==> src/rtl/key_debounce.sv <==
// Purpose : two-key input conditioner. Synchronises active-low raw pins, filters bounce, emits press pulses.
// Latency : a clean raw edge reaches key_out exactly 2 + CNT_MAX rising edges later; pulses coincide with key_out change.
// Backpr. : none; free-running level path, pulses are single-cycle and cannot be stalled.
//
// Ports:
//   sys_clk     in   1  system clock, rising edge
//   sys_rst     in   1  synchronous active-high reset
//   key_in      in   2  raw key pins, active-low, asynchronous to sys_clk
//   key_out     out  2  debounced levels, same polarity as key_in, idle 2'b11
//   key_press   out  2  one-cycle pulse when key_out[i] goes 1->0
//   key_release out  2  one-cycle pulse when key_out[i] goes 0->1 (only with KEY_RELEASE_PULSE_EN)
//
// Optional build macro: KEY_RELEASE_PULSE_EN adds the key_release port and its edge logic.
module key_debounce #(
    parameter logic [19:0] CNT_MAX = 20'd1_000_000
) (
    input  logic       sys_clk,
    input  logic       sys_rst,
    input  logic [1:0] key_in,
    output logic [1:0] key_out,
    output logic [1:0] key_press
`ifdef KEY_RELEASE_PULSE_EN
    ,
    output logic [1:0] key_release
`endif
);

    // Two-stage synchroniser; only s2 feeds the filter.
    logic [1:0]       s1;
    logic [1:0]       s2;

    // Per-key stability counters, fully independent.
    logic [1:0][19:0] cnt;
    logic [1:0][19:0] cnt_nxt;

    // accept[i]: this edge commits s2[i] into key_out[i].
    logic [1:0]       accept;

    always_comb begin
        accept  = 2'b00;
        cnt_nxt = '0;
        for (int i = 0; i < 2; i++) begin
            if (s2[i] == key_out[i]) begin
                // Any agreeing sample restarts the stability window.
                cnt_nxt[i] = '0;
            end else if (cnt[i] == CNT_MAX - 20'd1) begin
                // CNT_MAX consecutive differing samples seen: take the new level.
                accept[i]  = 1'b1;
                cnt_nxt[i] = '0;
            end else begin
                cnt_nxt[i] = cnt[i] + 20'd1;
            end
        end
    end

    always_ff @(posedge sys_clk) begin
        if (sys_rst) begin
            s1        <= 2'b11;
            s2        <= 2'b11;
            cnt       <= '0;
            key_out   <= 2'b11;
            key_press <= 2'b00;
        end else begin
            s1        <= key_in;
            s2        <= s1;
            cnt       <= cnt_nxt;
            // Accepted bits always differ from key_out, so toggling them installs s2.
            key_out   <= key_out ^ accept;
            // Accepting a 0 means the debounced level is falling: a press.
            key_press <= accept & ~s2;
        end
    end

`ifdef KEY_RELEASE_PULSE_EN
    always_ff @(posedge sys_clk) begin
        if (sys_rst) begin
            key_release <= 2'b00;
        end else begin
            // Accepting a 1 means the debounced level is rising: a release.
            key_release <= accept & s2;
        end
    end
`endif

endmodule

==> config.mk <==
export PLATFORM = ihp-sg13g2
export DESIGN_NAME = key_debounce
export DESIGN_NICKNAME = d
export VERILOG_FILES = /design/src/rtl/key_debounce.sv
export SDC_FILE = /design/constraint.sdc
export NUM_CORES = 1
export LEC_CHECK = 0
export BUFFER_PORTS_ARGS = -buffer_cell sg13g2_buf_2
export CORE_MARGIN = 25
export CORE_UTILIZATION = 40
export DETAILED_ROUTE_END_ITERATION = 10
export SLEW_MARGIN = 30
export SYNTH_ARGS = -nofsm -noshare
export SYNTH_HDL_FRONTEND = slang
export SYNTH_SLANG_ARGS = --single-unit
==> constraint.sdc <==
create_clock -name sys_clk -period 1.66 [get_ports sys_clk]
set_clock_uncertainty 0.1 [all_clocks]
set_input_delay 0.498 -clock sys_clk [delete_from_list [all_inputs] [get_ports sys_clk]]
set_output_delay 0.498 -clock sys_clk [all_outputs]
set_load 0.01 [all_outputs]
==> results of run 1 <==
==> layer usage <==
layer | vias up | GRT usage (%) | part of all wire, %
Metal5 | - | 0 | 0
Metal1 | 859 | - | -
Metal4 | 0 | 0 | 2.9
Metal2 | 633 | 8.58 | 54
Metal3 | 28 | 5.46 | 44
==> worst max-delay path, stage by stage (launching register included) <==
cell	delay, ps
dfrbpq_1	250
and4_1	210
and3_1	160
nand4_1	160
nand2b_1	180
buf_1	170
nor2_1	60
==> cells in the mapped netlist <==
master,n
xnor2_1,21
a21oi_1,1
or4_1,1
buf_2,4
o21ai_1,1
inv_1,12
nand2_1,9
nor2_1,43
nand3_1,10
and2_1,1
or2_1,6
tiehi,1
nor4_1,11
buf_1,2
or3_1,1
xor2_1,18
dfrbpq_1,48
and3_1,4
nand2b_1,4
nand4_1,11
nor4_2,1
nor3_1,6
mux2_1,2
and4_1,3
==> stage by stage <==
| stage | utilization, % | power [uW] | hold WS, ps | instance area [um2] | worst slack, ps |
|---|---|---|---|---|---|
| after floorplan | - | 1590 | 164 | 4440 | 348 |
| after global placement | 45.6 | 1600 | 167 | 4510 | 237 |
| after detailed placement | 45.6 | 1600 | 174 | 4510 | 220 |
| after CTS | 46.9 | 2040 | 193 | 4640 | 206 |
| after global routing | 46.9 | 2090 | 202 | 4640 | 107 |
| final | 46.9 | 2010 | 190 | 4640 | 250 |
==> worst max-delay path by stage <==
stage	startpoint	to	slack, ps	cells after the start
6_report	cnt[0]	cnt[15]	250	6
5_1_grt	cnt[0]	cnt[15]	110	6
4_1_cts	cnt[0]	cnt[15]	210	6
3_5_place_dp	cnt[0]	cnt[15]	220	6
3_3_place_gp	cnt[0]	cnt[17]	240	6
2_1_floorplan	sys_rst	cnt[16]	350	6
==> sequential cells by signal, summed over array words and instances, names as in the netlist <==
register / flops
key_out: 2
key_press: 2
s1: 2
s2: 2
cnt: 40
==> logic make-up (layout without fill, tap and decap cells) <==
family          Yosys count  count (layout)  synth area share [%]
buf+inv                  18              36                  2.83
simple gates            111             111                  24.5
mux                       2               2                 0.885
xor+xnor                 39              39                  13.8
flops                    48              48                  57.3
other cells               1              48                 0.177
compound gates            2               2                 0.442
==> power by group through the flow <==
stage               Combinational (uW)  Sequential (uW)  Clock (uW)
detailed placement                25.9             1570           0
floorplan                         20.8             1570           0
global route                      32.4             1550         503
CTS                               26.0             1550         460
global placement                  25.7             1570           0
finish                            27.4             1550         433
==> cell usage in the layout, fill, tap and decap left out, types with 2 or more instances in the layout <==
cell type,n
xnor2_1,21
nor3_1,6
or2_1,6
dfrbpq_1,48
buf_1,7
nor4_1,11
nand2_1,9
nand2b_1,4
buf_2,8
mux2_1,2
and4_1,3
nand3_1,10
xor2_1,18
tiehi,48
and3_1,4
inv_1,12
buf_4,9
nor2_1,43
nand4_1,11
==> area by class of cell <==
class,count,area [um2],area share [%]
Sequential cell,48,2350,50.6
Multi-Input combinational cell,154,1630,35.0
Tie cell,48,348,7.50
Clock buffer,9,131,2.81
Timing Repair Buffer,15,123,2.66
Inverter,12,65.3,1.41
==> results.cfg, run 1 <==
[route]
wl_metal4_um = 156
wirelength_metal2_um = 2860
wirelength_um = 5340
vias = 1520
first_pass_iters = 4
vias_per_cell = 5.31
drc_errors = 0
wire_per_inst_um = 18.7
drt.antenna.violating_nets = 0
drtIter0Drc = 83
dr_wl_metal3_um = 2330

[setup_path]
r2r_start = cnt[0]
cp.arrival_ps = 1420
r2r-end = cnt[15]
worstSetupPathType = flop to flop
rrSetupSlack_ps = 250
cp-end-kind = flop
start_kind = flop
worst_r2r_path_depth = 6
critPathMaxFanout = 6
required_ps = 1670

[pwr]
comb_power_share_pct = 1.4
sequentialPowerShare_pct = 77.1
swShare_pct = 12.7
p_per_area_nw_per_um2 = 433
switchingPower_uw = 256
power.leakage_uw = 0.339
internal-power_uw = 1760
p_clk_share_pct = 21.5
ir_drop_v = 0.00290

[floorplan]
initial_utilization_pct = 41.4
pin_count = 8
rows = 26
die_h_um = 151
tapCellCount = 0
die_area_um2 = 22900
core_um2 = 9910
die_x_um = 151

[sta]
tightestPinTransition_ps = 287
slew_violations = 0
setup_tns_ps = 0
final_hold_viol_count = 0
slew_headroom_pct = 88.6
fmax_mhz = 709
rsz0062_at_grt = false
min_period_ps = 1410
setup_viol = 0
drv_fanout = 0
finalCritPeriodShare_pct = 84.9

[logic_synthesis]
yosys.area.top_type = dfrbpq_1
netlist_area_um2 = 4100
synth_warnings = 1
synth.distinct_cells = 24
synth-seq-cells = 48
netlist.area_leader.share_pct = 57.3
synth_seq_area_share_pct = 57.3
syn_area_per_cell_um2 = 18.6
synth_area_leaders = dfrbpq_1 57%, nor2_1 7.6%, xnor2_1 7.4%, xor2_1 6.4%, nand4_1 2.9%
synth_cells = 221

[grt]
grt_remaining_overflow = 0
grt_usage_pct = 3.42
antenna_found_initial = 0
grt_max_degree = 9
grt_pass1_vias = 1536
grt_pass1_wl_um = 8970

[min_path]
min_delay_worst_endpoint = s2[1]
whs_path_depth = 1
hold_path.class = flop to flop
worstHoldStart = s1[1]

[placement]
dpl.hpwl_um = 4020
port_buffers = 7
gp_congestion = 0.449
place_inst = 277

[cts]
clock_latency_ps = 230
cts_buffer_depth = 2
cts_root_buf = buf_4
postCtsSetupBuffers = 0
cts_tree = built
ctsResizeCount = 0
ctsHoldBuffers = 0
numCtsBuffers = 9
clock_sinks = 48
path_clk_slew_ps = 40
cts.htree.levels = 3

[finish]
nets = 292
area_growth_pct = 13.3
drive_gt1_share_pct = 6.29
antenna_cells = 0
final_cells = 286
fill_cells = 602

[job]
cap_violations = 0

[outcome]
outcome = completed
(Power assumes the default switching activity.)
==> run 2, diff against run 1 <==
==> constraint.sdc (replaced) <==
create_clock -name sys_clk -period 1.2 [get_ports sys_clk]
set_clock_uncertainty 0.1 [all_clocks]
set_input_delay 0.36 -clock sys_clk [delete_from_list [all_inputs] [get_ports sys_clk]]
set_output_delay 0.36 -clock sys_clk [all_outputs]
set_load 0.01 [all_outputs]
==> run 2 against run 1 <==
Against the previous run:
- the flow now finishes with violations (setup timing)
- global-route usage rose by 0.35 points
- combinational power rose by 95%
- routed wire length increased by 13%
- core utilization increased by 8.4 points
- clock power increased by 59%
- highest routed layer is now Metal5
- critical path depth did not move
- worst setup slack lost 300 ps
- final cell count is 25% higher
- critical path type unchanged
- via count is 14% higher
==> results.cfg, run 2 (synthesis results as in run 1) <==
[pwr]
total_power_uw = 2890
power.leakage_uw = 0.297
p_per_area_nw_per_um2 = 528
ir_drop_v = 0.00360

[floorplan]
core_um2 = 9910
rows = 26
die_area_um2 = 22900
die_x_um = 151
tapCellCount = 0
initial_utilization_pct = 41.4
pin_count = 8
die_h_um = 151

[sta]
timing.final.ws_setup_ps = -52.3
rsz0062_at_grt = true
setup_viol = 27
min_period_ps = 1250
final_hold_viol_count = 0
finalCritPeriodShare_pct = 104
tightestPinTransition_ps = 243
fmax_mhz = 799
drv_fanout = 0
slew_violations = 0
slew_headroom_pct = 90.3
holdWs_ps = 189

[setup_path]
required_ps = 1210
cp.arrival_ps = 1260
critPathMaxFanout = 3
start_kind = flop
worstSetupPathType = flop to flop
crit_start = cnt[3]
cp-end-kind = flop
r2r_start = cnt[3]

[route]
drtIter0Drc = 76
wire_per_inst_um = 17.0
drt.antenna.violating_nets = 0
drc_errors = 0
wirelength_um = 6050
vias = 1737
vias_per_cell = 4.87
first_pass_iters = 4

[cts]
cts_buffer_depth = 2
path_clk_slew_ps = 50
cts.htree.levels = 3
cts_root_buf = buf_4
cts_tree = built
numCtsBuffers = 9
clock_latency_ps = 230
clock_sinks = 48
ctsHoldBuffers = 0

[outcome]
violations = setup timing
outcome = complete, but fails checks

[finish]
layout_commonest_cell = buf_1
mostFrequentLayoutCells = 63 x buf_1, 48 x tiehi, 41 x dfrbpq_1, 28 x nor2_2, 21 x xnor2_1
largest_reg_flops = 40
nets = 356
area_growth_pct = 33.5
top_register = cnt
stdcell_area_um2 = 5470
antenna_cells = 0
final_cells = 357
fill_cells = 552
multiInputGateArea_um2 = 1830
drive_gt1_share_pct = 23.0
regArea_um2 = 2360

[min_path]
hold_path.class = flop to flop
worstHoldStart = s1[0]

[grt]
antenna_found_initial = 0
grt_usage_pct = 3.77
grt_pass1_vias = 1768
grt_max_degree = 9
grt_pass1_wl_um = 10100
grt_remaining_overflow = 0

[placement]
dpl.hpwl_um = 4270
gp_congestion = 0.452
place_inst = 328
port_buffers = 7
placedInstanceArea_um2 = 4900

[job]
cap_violations = 0
-- run 2: changes by cell type in the layout (fill, tap and decap cells not counted), sizes merged --
cell and delta:
buf +71
-- run 2: path summary, 6_finish.rpt --
| check | endpoint | slack [ps] | cells past startpoint |
|---|---|---|---|
| worst max-delay path | cnt[19] | -50 | 6 |
| worst min-delay path | s2[0] | 190 | 1 |
| worst max register to register | cnt[19] | -50 | 6 |
| worst min register to register | s2[0] | 190 | 1 |
-- run 2: timing repair --
action                                  in CTS  in global routing
endpoints found under the setup margin      36                 41
hold endpoints to repair                     0                  0
pin swaps                                   22                 20
setup buffers                                9                  6
gates resized for setup                     25                 36
-- run 2: power by group --
| part | internal [uW] | total, uW | switching [uW] |
|---|---|---|---|
| logic | 19.5 | 53.5 | 34.0 |
| registers | 2140 | 2150 | 2.97 |
| clock network | 341 | 690 | 349 |
-- run 2: metrics by stage --
step	setup slack, ps	utilization, %	TNS, ps
detailed placement	-134	49.5	-1150
CTS	-40.9	53.1	-832
finish	-52.3	55.3	-510
global placement	-85.2	49.5	-1480
floorplan	-88.1	-	-118
global route	-150	55.3	-3280
-- run 2: layer usage --
layer,GRT usage (%),vias up,wire (um)
Metal1,-,999,-
Metal2,9.96,723,3730
Metal3,5.63,12,2240
Metal4,0,3,74
Metal5,0,-,19
-- run 2: area by class of cell --
cell class	instances	share of cell area, %
tie cells	48	6.36
flip-flops and latches	48	43.2
multi-input cells	154	33.4
clock buffers	16	3.31
repair buffers	79	12.6
inverters	12	1.19
-- run 2: critical path, cell delays in order, from the launching register on --
cell	delay [ps]
dfrbpq_2	190
nand4_1	160
nor4_2	220
nand3_1	150
buf_2	110
o21ai_1	130
a21oi_2	80
==> run 3, diff against run 2 <==
--- a/config.mk
+++ b/config.mk
@@ -9,6 +9,7 @@
 export CORE_MARGIN = 25
 export CORE_UTILIZATION = 40
 export DETAILED_ROUTE_END_ITERATION = 10
+export SETUP_SLACK_MARGIN = 0.1
 export SLEW_MARGIN = 30
 export SYNTH_ARGS = -nofsm -noshare
 export SYNTH_HDL_FRONTEND = slang
==> run 3 against run 2 <==
Against the previous run:
- the run still ends with setup timing unresolved
- worst hold slack better by 8.2 ps
- die area unchanged
- routed wire length up 3.8%
- sequential share of layout area down 0.72 points
- register-to-register slack about the same
- largest cell class unchanged
- fmax up 1.2%
- clock power down 3%
==> results.cfg, run 3 (synthesis results as in run 1) <==
[setup_path]
cp.arrival_ps = 1260
r2r_start = cnt[21]
critPathMaxFanout = 6
path_cells = nand4_1 > or4_1 > buf_8 > nor3_2 > xnor2_1 > nor2_1
worst_r2r_path_depth = 6
r2r-end = cnt[38]
worstSetupPathType = flop to flop
slowest_stage = or4_1
start_kind = flop
rrSetupSlack_ps = -40
required_ps = 1220
cp-end-kind = flop
critPathMaxStageDelay_ps = 260

[finish]
largest_reg_flops = 40
final_core_util_pct = 56.6
nets = 363
layout_commonest_cell = buf_1
top_register = cnt
mostFrequentLayoutCells = 69 x buf_1, 48 x tiehi, 32 x dfrbpq_1, 29 x nor2_2, 21 x xnor2_1
area_growth_pct = 36.7
stdcell_area_um2 = 5600
antenna_cells = 0
drive_gt1_share_pct = 26.2

[cts]
cts_root_buf = buf_4
cts_buffer_depth = 2
cts_tree = built
clock_sinks = 48
numCtsBuffers = 9
path_clk_slew_ps = 50
cts.htree.levels = 3
clock_latency_ps = 230

[route]
drtIter0Drc = 116
vias = 1726
first_pass_iters = 4
wire_per_inst_um = 17.3
vias_per_cell = 4.75
wirelength_um = 6280
drt.antenna.violating_nets = 0
drc_errors = 0

[floorplan]
pin_count = 8
rows = 26
die_area_um2 = 22900
core_um2 = 9910
die_x_um = 151
tapCellCount = 0
die_h_um = 151
initial_utilization_pct = 41.4

[pwr]
sequentialPowerShare_pct = 74.8
internal-power_uw = 2500
switchingPower_uw = 377
p_clk_share_pct = 23.4
total_power_uw = 2870
comb_power_share_pct = 1.9
swShare_pct = 13.1
p_per_area_nw_per_um2 = 513
ir_drop_v = 0.00391
power.leakage_uw = 0.292

[grt]
grt_pass1_wl_um = 9940
grt_remaining_overflow = 0
grt_max_degree = 9
antenna_found_initial = 0
grt_pass1_vias = 1776
grt_usage_pct = 3.81

[sta]
drv_fanout = 0
min_period_ps = 1240
finalCritPeriodShare_pct = 103
fmax_mhz = 808
setup_viol = 3
timing.final.ws_setup_ps = -38.0
tightestPinTransition_ps = 243
final_hold_viol_count = 0
slew_violations = 0
rsz0062_at_grt = true
slew_headroom_pct = 90.3
holdWs_ps = 197

[placement]
dp_slack_ps = -35.4
dpl.hpwl_um = 4400
port_buffers = 7
placedInstanceArea_um2 = 4970
gp_congestion = 0.436

[job]
cap_violations = 0

[min_path]
hold_path.class = input port to flop
whs_path_depth = 2
worstHoldStart = key_in[0]
min_delay_worst_endpoint = s1[0]

[outcome]
violations = setup timing
outcome = complete, but fails checks
run 3: per-layer routing:
layer	GRT usage, %	up-vias	routed length (um)
Metal5	0	-	0
Metal4	0	0	52
Metal3	5.03	10	2190
Metal2	10.9	709	4040
Metal1	-	1007	-
run 3: power by group through the flow:
stage | sequential [uW] | combinational, uW | clock [uW]
2_1_floorplan | 2180 | 36.7 | 0
4_1_cts | 2150 | 48.9 | 705
6_report | 2150 | 53.3 | 671
3_5_place_dp | 2180 | 46.2 | 0
3_3_place_gp | 2180 | 45.8 | 0
5_1_grt | 2140 | 60.2 | 761
run 3: metrics by stage:
step / TNS [ps] / std cells
floorplan: -112 / 268
global placement: -19.2 / 320
detailed placement: -110 / 320
CTS: -2.98 / 355
global route: -1840 / 363
finish: -85.6 / 363
run 3: what timing repair did:
| action | CTS | global route |
|---|---|---|
| pin swaps | 33 | 19 |
| resized for setup | 31 | 23 |
| hold buffers | 0 | 0 |
| setup endpoints to repair | 41 | 41 |
| setup buffers | 20 | 8 |
run 3: critical path: cells and delay by family, from the launching register on:
family | cells | cell delay (ps)
DFF | 1 | 190
xor gates and xnor gates | 1 | 120
and+or+nand+nor | 4 | 600
buffers and inverters | 1 | 110
run 3: worst max-delay path by stage:
| stage | from | to | slack (ps) | depth (start not counted) |
|---|---|---|---|---|
| final | cnt[21] | cnt[38] | -40 | 6 |
| after global routing | cnt[23] | cnt[38] | -130 | 6 |
| after CTS | cnt[21] | cnt[38] | -2 | 6 |
| after floorplan | cnt[2] | cnt[19] | -80 | 5 |
| after global placement | cnt[3] | cnt[18] | -10 | 6 |
| after detailed placement | cnt[28] | cnt[38] | -40 | 6 |
run 3: area by class of cell:
cell class | instances | area [um2]
fillers | 547 | 4300
tie cells | 48 | 348
clock buffers | 15 | 174
flip-flops and latches | 48 | 2380
inverters | 12 | 65.3
multi-input cells | 154 | 1850
repair buffers | 86 | 782
